`src/rtl/ice40_ram_pkg.sv`:
```
// rtl/ice40_ram_pkg.sv - iCE40 block RAM mode encodings, tile constants and tile-count helper
package ice40_ram_pkg;

  typedef enum logic [1:0] {
    RAM_256X16 = 2'd0,
    RAM_512X8  = 2'd1,
    RAM_1024X4 = 2'd2,
    RAM_2048X2 = 2'd3
  } ram_mode_e;

  localparam int BRAM_BITS   = 4096;
  localparam int BRAM_MIN_AW = 8;
  localparam int BRAM_MAX_AW = 11;

  function automatic ram_mode_e ram_mode(input int aw);
    if (aw <= 8) return RAM_256X16;
    else if (aw == 9) return RAM_512X8;
    else if (aw == 10) return RAM_1024X4;
    return RAM_2048X2;
  endfunction

  // Shallow FIFOs still occupy a full 256-deep tile, so depth is clamped up first.
  function automatic int bram_tiles(input int width, input int aw);
    int eff_aw;
    int tile_w;
    eff_aw = (aw < BRAM_MIN_AW) ? BRAM_MIN_AW : aw;
    tile_w = BRAM_BITS >> eff_aw;
    return (width + tile_w - 1) / tile_w;
  endfunction

endpackage

```
`src/rtl/ice40_ram_sdp.sv`:
```
// rtl/ice40_ram_sdp.sv - simple-dual-port RAM with registered read that holds while re is low
module ice40_ram_sdp #(
  parameter int WIDTH = 16,
  parameter int AW    = 8
) (
  input  logic             clk,
  input  logic             rst,
  input  logic             we,
  input  logic [AW-1:0]    waddr,
  input  logic [WIDTH-1:0] wdata,
  input  logic             re,
  input  logic [AW-1:0]    raddr,
  output logic [WIDTH-1:0] rdata
);

  logic [WIDTH-1:0] mem [2**AW];

  always_ff @(posedge clk) begin
    if (we) mem[waddr] <= wdata;
  end

  always_ff @(posedge clk) begin
    if (rst) rdata <= '0;
    else if (re) rdata <= mem[raddr];
  end

endmodule

```
`src/rtl/ice40_ram_fifo.sv`:
```
// rtl/ice40_ram_fifo.sv - first-word fall-through FIFO on iCE40 block RAM
module ice40_ram_fifo
  import ice40_ram_pkg::*;
#(
  parameter int WIDTH            = 16,
  parameter int AW               = 8,
  parameter int ALMOST_FULL_LVL  = (2**AW) - 4,
  parameter int ALMOST_EMPTY_LVL = 4
) (
  input  logic             CLK,
  input  logic             RESET,
  input  logic             FLUSH,
  input  logic [WIDTH-1:0] WDATA,
  input  logic             WVALID,
  output logic             WREADY,
  output logic [WIDTH-1:0] RDATA,
  output logic             RVALID,
  input  logic             RREADY,
  output logic [AW:0]      COUNT,
  output logic             FULL,
  output logic             EMPTY,
  output logic             ALMOST_FULL,
  output logic             ALMOST_EMPTY
);

  localparam logic [AW:0] DEPTH_C = (AW+1)'(2**AW);
  localparam logic [AW:0] AF_LVL  = (AW+1)'(ALMOST_FULL_LVL);
  localparam logic [AW:0] AE_LVL  = (AW+1)'(ALMOST_EMPTY_LVL);

  logic [AW-1:0] wptr_q, rptr_q;
  logic [AW:0]   ram_cnt_q, ram_cnt_nxt, count_nxt;
  logic          push, pop, re;

  // ram_cnt tracks words still in the RAM; COUNT also includes the fetched head word.
  always_comb begin
    push        = WVALID && WREADY;
    pop         = RVALID && RREADY;
    re          = (ram_cnt_q != '0) && (!RVALID || RREADY) && !RESET && !FLUSH;
    count_nxt   = COUNT + (AW+1)'(push) - (AW+1)'(pop);
    ram_cnt_nxt = ram_cnt_q + (AW+1)'(push) - (AW+1)'(re);
  end

  always_ff @(posedge CLK) begin
    if (RESET || FLUSH) begin
      wptr_q       <= '0;
      rptr_q       <= '0;
      ram_cnt_q    <= '0;
      COUNT        <= '0;
      RVALID       <= 1'b0;
      WREADY       <= !RESET;
      FULL         <= 1'b0;
      EMPTY        <= 1'b1;
      ALMOST_FULL  <= (AF_LVL == '0);
      ALMOST_EMPTY <= 1'b1;
    end else begin
      if (push) wptr_q <= wptr_q + AW'(1);
      if (re)   rptr_q <= rptr_q + AW'(1);
      if (re)        RVALID <= 1'b1;
      else if (pop)  RVALID <= 1'b0;
      ram_cnt_q    <= ram_cnt_nxt;
      COUNT        <= count_nxt;
      WREADY       <= (count_nxt != DEPTH_C);
      FULL         <= (count_nxt == DEPTH_C);
      EMPTY        <= (count_nxt == '0);
      ALMOST_FULL  <= (count_nxt >= AF_LVL);
      ALMOST_EMPTY <= (count_nxt <= AE_LVL);
    end
  end

  ice40_ram_sdp #(
    .WIDTH (WIDTH),
    .AW    (AW)
  ) u_ram (
    .clk   (CLK),
    .rst   (RESET),
    .we    (push && !RESET && !FLUSH),
    .waddr (wptr_q),
    .wdata (WDATA),
    .re    (re),
    .raddr (rptr_q),
    .rdata (RDATA)
  );

endmodule

```
`config.mk`:
```
export PLATFORM = asap7
export DESIGN_NAME = ice40_ram_fifo
export DESIGN_NICKNAME = d
export VERILOG_FILES = /design/src/rtl/ice40_ram_pkg.sv /design/src/rtl/ice40_ram_sdp.sv /design/src/rtl/ice40_ram_fifo.sv
export SDC_FILE = /design/constraint.sdc
export NUM_CORES = 2
export LEC_CHECK = 0
export ABC_CLOCK_PERIOD_IN_PS = 820
export BUFFER_PORTS_ARGS = -buffer_cell BUFx3_ASAP7_75t_R
export CORE_ASPECT_RATIO = 0.9
export CORE_MARGIN = 1
export CORE_UTILIZATION = 63
export CORNER = WC
export DETAILED_ROUTE_END_ITERATION = 16
export PLACE_DENSITY = 0.82
export SKIP_CTS_REPAIR_TIMING = 1
export SYNTH_ARGS = -nofsm -noshare
export SYNTH_HDL_FRONTEND = slang
export SYNTH_SLANG_ARGS = --single-unit
```
`constraint.sdc`:
```
# times in ps, capacitances in fF
create_clock -name CLK -period 820 [get_ports CLK]
set_input_delay 82 -clock CLK [delete_from_list [all_inputs] [get_ports CLK]]
set_output_delay 82 -clock CLK [all_outputs]
set_load 2 [all_outputs]
```
==> results.py <==
metrics = {
    "synth": {
        "synth_top_area_share_pct": 43.7,
        "synthCells": 22400,
        "synth.yosys.warnings": 1,
        "synthesis.area_per_instance_um2": 0.124,
        "synth_cell_types": 38,
        "yosys-top-cells-area": "DFFHQNx1_ASAP7_75t_R (44%), AO21x1_ASAP7_75t_R (13%), NOR2x1_ASAP7_75t_R (13%), OA211x2_ASAP7_75t_R (8.5%), NAND2x1_ASAP7_75t_R (6.7%)",
        "synth-simple-area-share_pct": 23.8,
        "post_synthesis_sequential_area_ratio_pct": 43.7,
        "synth-compound-area-share_pct": 23.3,
        "synth_adder_area_share_pct": 0.0147,
        "synth_area_um2": 2770,
        "yosys.area_share.xor_xnor_pct": 0.174,
        "combinational_family_with_the_most_area_after_synthesis": "simple AND/OR/NAND/NOR gates",
        "synth_seq_cells": 4152,
        "synth_top_cell_by_area": "DFFHQNx1_ASAP7_75t_R",
        "postSynthNetCount": 22400,
    },
    "drt": {
        "vias": 190000,
        "drt.antenna.violating_nets": 0,
        "firstDrtPassIters": 5,
        "m4_length_mm": 11.6,
        "post_drt_wl_per_cell_um": 2.97,
        "m3WireLength_mm": 30.9,
        "viasPerCell": 8.60,
        "drt_iter0_drc": 5584,
        "finalWirelength_mm": 65.8,
        "drt_drc_violations_left": 0,
        "drt-m2-wl_mm": 21.8,
    },
    "cts": {
        "worstSkewPairLatency_ps": 185,
        "clock_sinks": 4152,
        "total_cts_buffers": 210,
        "largest_buffer_count_on_any_clock_path": 4,
        "clkTransAtPathRegs_ps": 23,
        "cts_tree": "built",
        "clockRootBuffer": "BUFx16f_ASAP7_75t_R",
        "ctsHtreeMaxLevel": 4,
    },
    "global_routing": {
        "wire_length_of_the_first_global_routing_pass_mm": 95.0,
        "grt_max_degree": 88,
        "grtUsageTotal_pct": 16.1,
        "gr-total-overflow": 0,
        "number_of_global_route_vias_before_repair": 161000,
    },
    "setup_path": {
        "crit_path_max_fanout": 86,
        "worst-endpoint-required_ps": 987,
        "crit_path_end_kind": "flip-flop",
        "worst_ep_arrival_time_ps": 1001,
        "cp-start-kind": "flip-flop",
        "worstSetupPathType": "flip-flop to flip-flop",
    },
    "sta": {
        "fin_crit_sh_pct": 102,
        "report.final.slew_viol_count": 28,
        "hold_violations": 0,
        "worst_clock_skew_ps": 20.8,
        "final-setup-viol-count": 1,
        "post-route-min-period_ps": 834,
        "layout_setup_ws_ps": -14.3,
        "max-slew-margin-rel_pct": -4.79,
        "setup-tns-final_ps": -14.3,
        "max_freq_ghz": 1.20,
        "max_slew.worst_pin.slew_ps": 335,
    },
    "die": {
        "die-area_um2": 4670,
        "initial_core_util_pct": 63.3,
        "core-area_um2": 4380,
        "fp-row-count": 232,
        "boundaryPins": 52,
        "horizontal_extent_of_the_die_um": 71.9,
        "floorplan.die.height_um": 64.9,
    },
    "power": {
        "cellLeakagePower_nw": 37800,
        "report.power.total_mw": 9.64,
        "power_per_cell_area_nw_per_um2": 3410,
        "ir_worst_vdd_uv": 3740,
    },
    "finish": {
        "finalInstanceArea_um2": 2830,
        "final_nets": 21300,
        "flow.area_growth_from_synthesis_pct": 2.00,
        "layout.cells.most_common_list": "AO21x1_ASAP7_75t_R (4261), DFFHQNx1_ASAP7_75t_R (4145), NOR2x1_ASAP7_75t_R (4132)",
        "layout.filler_cells": 21100,
        "register_area_um2": 1210,
        "antenna_cells": 0,
        "multi_input_area_um2": 1310,
        "final_common_cell": "AO21x1_ASAP7_75t_R",
        "share_of_final_layout_standard_cells_stronger_than_drive_strength_1_pct": 16.5,
    },
    "outcome": {
        "run_status": "finished with violations",
        "failed_checks": "slew limit, setup timing",
    },
    "hold_path": {
        "min_path_type": "input pin to flip-flop",
    },
    "place": {
        "placement.cell_area_um2": 2710,
        "gp_routability_congestion": 0.607,
        "placement.setup.worst_slack_ps": 36.5,
        "post-dp-hpwl_mm": 40.2,
        "io_buffer_count": 51,
    },
    "flow_run": {
        "max-cap-violations": 0,
    },
}
-- cell families after synthesis --
group,count (synthesis)
buf+inv,4144
xor+xnor,30
simple gates,7478
compound gates,6561
flops,4152
fa+ha+maj,2
-- registers in the layout, indices dropped and copies added, names as in the netlist, 8 cells and up --
signal	flops
wptr_q	8
u_ram.rdata	16
u_ram.mem	4096
rptr_q	8
ram_cnt_q	9
COUNT	9
-- stage by stage --
stage / util (%) / hold WS [ps] / cells
final: 64.6 / 12.5 / 22100
after global routing: 64.6 / 0.0602 / 22100
after CTS: 64.5 / -91.5 / 22100
after detailed placement: 61.8 / 101 / 21700
after global placement: 61.8 / 98.4 / 21700
after floorplan: - / 82.8 / 22400
-- critical path, stage by stage, from the launching register on --
cell,delay (ps)
DFFHQNx3_ASAP7_75t_R,128
BUFx2_ASAP7_75t_R,55
BUFx6f_ASAP7_75t_R,45
OA211x2_ASAP7_75t_R,132
OR3x1_ASAP7_75t_R,46
AO33x2_ASAP7_75t_R,73
OA21x2_ASAP7_75t_R,42
OR4x1_ASAP7_75t_R,74
AO21x1_ASAP7_75t_R,48
OA211x2_ASAP7_75t_R,57
OA21x2_ASAP7_75t_R,29
-- cell usage after synthesis --
| master | instances |
|---|---|
| INVx4_ASAP7_75t_R | 1 |
| XNOR2x2_ASAP7_75t_R | 27 |
| BUFx6f_ASAP7_75t_R | 22 |
| OR5x1_ASAP7_75t_R | 103 |
| OA33x2_ASAP7_75t_R | 41 |
| BUFx3_ASAP7_75t_R | 152 |
| AO21x1_ASAP7_75t_R | 4261 |
| AND5x1_ASAP7_75t_R | 6 |
| NOR2x1_ASAP7_75t_R | 4132 |
| XOR2x2_ASAP7_75t_R | 3 |
| OAI21x1_ASAP7_75t_R | 17 |
| OA222x2_ASAP7_75t_R | 1 |
| INVx1_ASAP7_75t_R | 2037 |
| OA21x2_ASAP7_75t_R | 61 |
| BUFx4f_ASAP7_75t_R | 22 |
| AO221x1_ASAP7_75t_R | 56 |
| INVx2_ASAP7_75t_R | 2 |
| FAx1_ASAP7_75t_R | 2 |
| BUFx2_ASAP7_75t_R | 1899 |
| AND4x1_ASAP7_75t_R | 23 |
| AO32x1_ASAP7_75t_R | 21 |
| OR3x1_ASAP7_75t_R | 422 |
| OR2x2_ASAP7_75t_R | 17 |
| AND2x2_ASAP7_75t_R | 150 |
| DFFHQNx1_ASAP7_75t_R | 4152 |
| AOI21x1_ASAP7_75t_R | 3 |
| OR4x1_ASAP7_75t_R | 190 |
| OA22x2_ASAP7_75t_R | 12 |
| NAND2x1_ASAP7_75t_R | 2111 |
| AO22x1_ASAP7_75t_R | 33 |
| AND3x1_ASAP7_75t_R | 322 |
| OA221x2_ASAP7_75t_R | 5 |
| OA211x2_ASAP7_75t_R | 2009 |
| AO33x2_ASAP7_75t_R | 38 |
| AND2x4_ASAP7_75t_R | 2 |
| BUFx12f_ASAP7_75t_R | 9 |
| AO31x2_ASAP7_75t_R | 1 |
| AOI211x1_ASAP7_75t_R | 2 |
-- area by class of cell --
class,count,share of cell area [%]
Multi-Input combinational cell,14100,46.4
Inverter,2040,3.17
Clock inverter,44,0.151
Tap cell,698,0.720
Timing Repair Buffer,787,2.75
Clock buffer,332,3.98
Sequential cell,4152,42.8
-- per-layer routing --
layer,vias up,track usage (%),share of wire [%]
M1,71400,-,-
M2,103000,38.7,33
M3,14800,32.3,47
M4,947,5.35,18
M5,48,2.20,2.1
M6,0,0,0.10
M7,-,0,0
-- worst paths after layout --
check / start / end / slack [ps] / cells past startpoint
worst max-delay path: rptr_q[1] / u_ram.rdata[0] / -14 / 10
worst min-delay path: WVALID / wptr_q[0] / 13 / 5
worst max register to register: rptr_q[1] / u_ram.rdata[0] / -14 / 10
worst min register to register: u_ram.mem[54][12] / u_ram.mem[54][12] / 102 / 2
-- power breakdown --
part / total (mW) / leakage (nW) / internal, mW / switching (mW)
combinational: 0.789 / 21400 / 0.261 / 0.507
sequential: 4.80 / 13800 / 4.76 / 0.0300
clock: 4.05 / 2540 / 2.42 / 1.63
total: 9.64 / 37800 / 7.43 / 2.17
(Power assumes the default switching activity.)
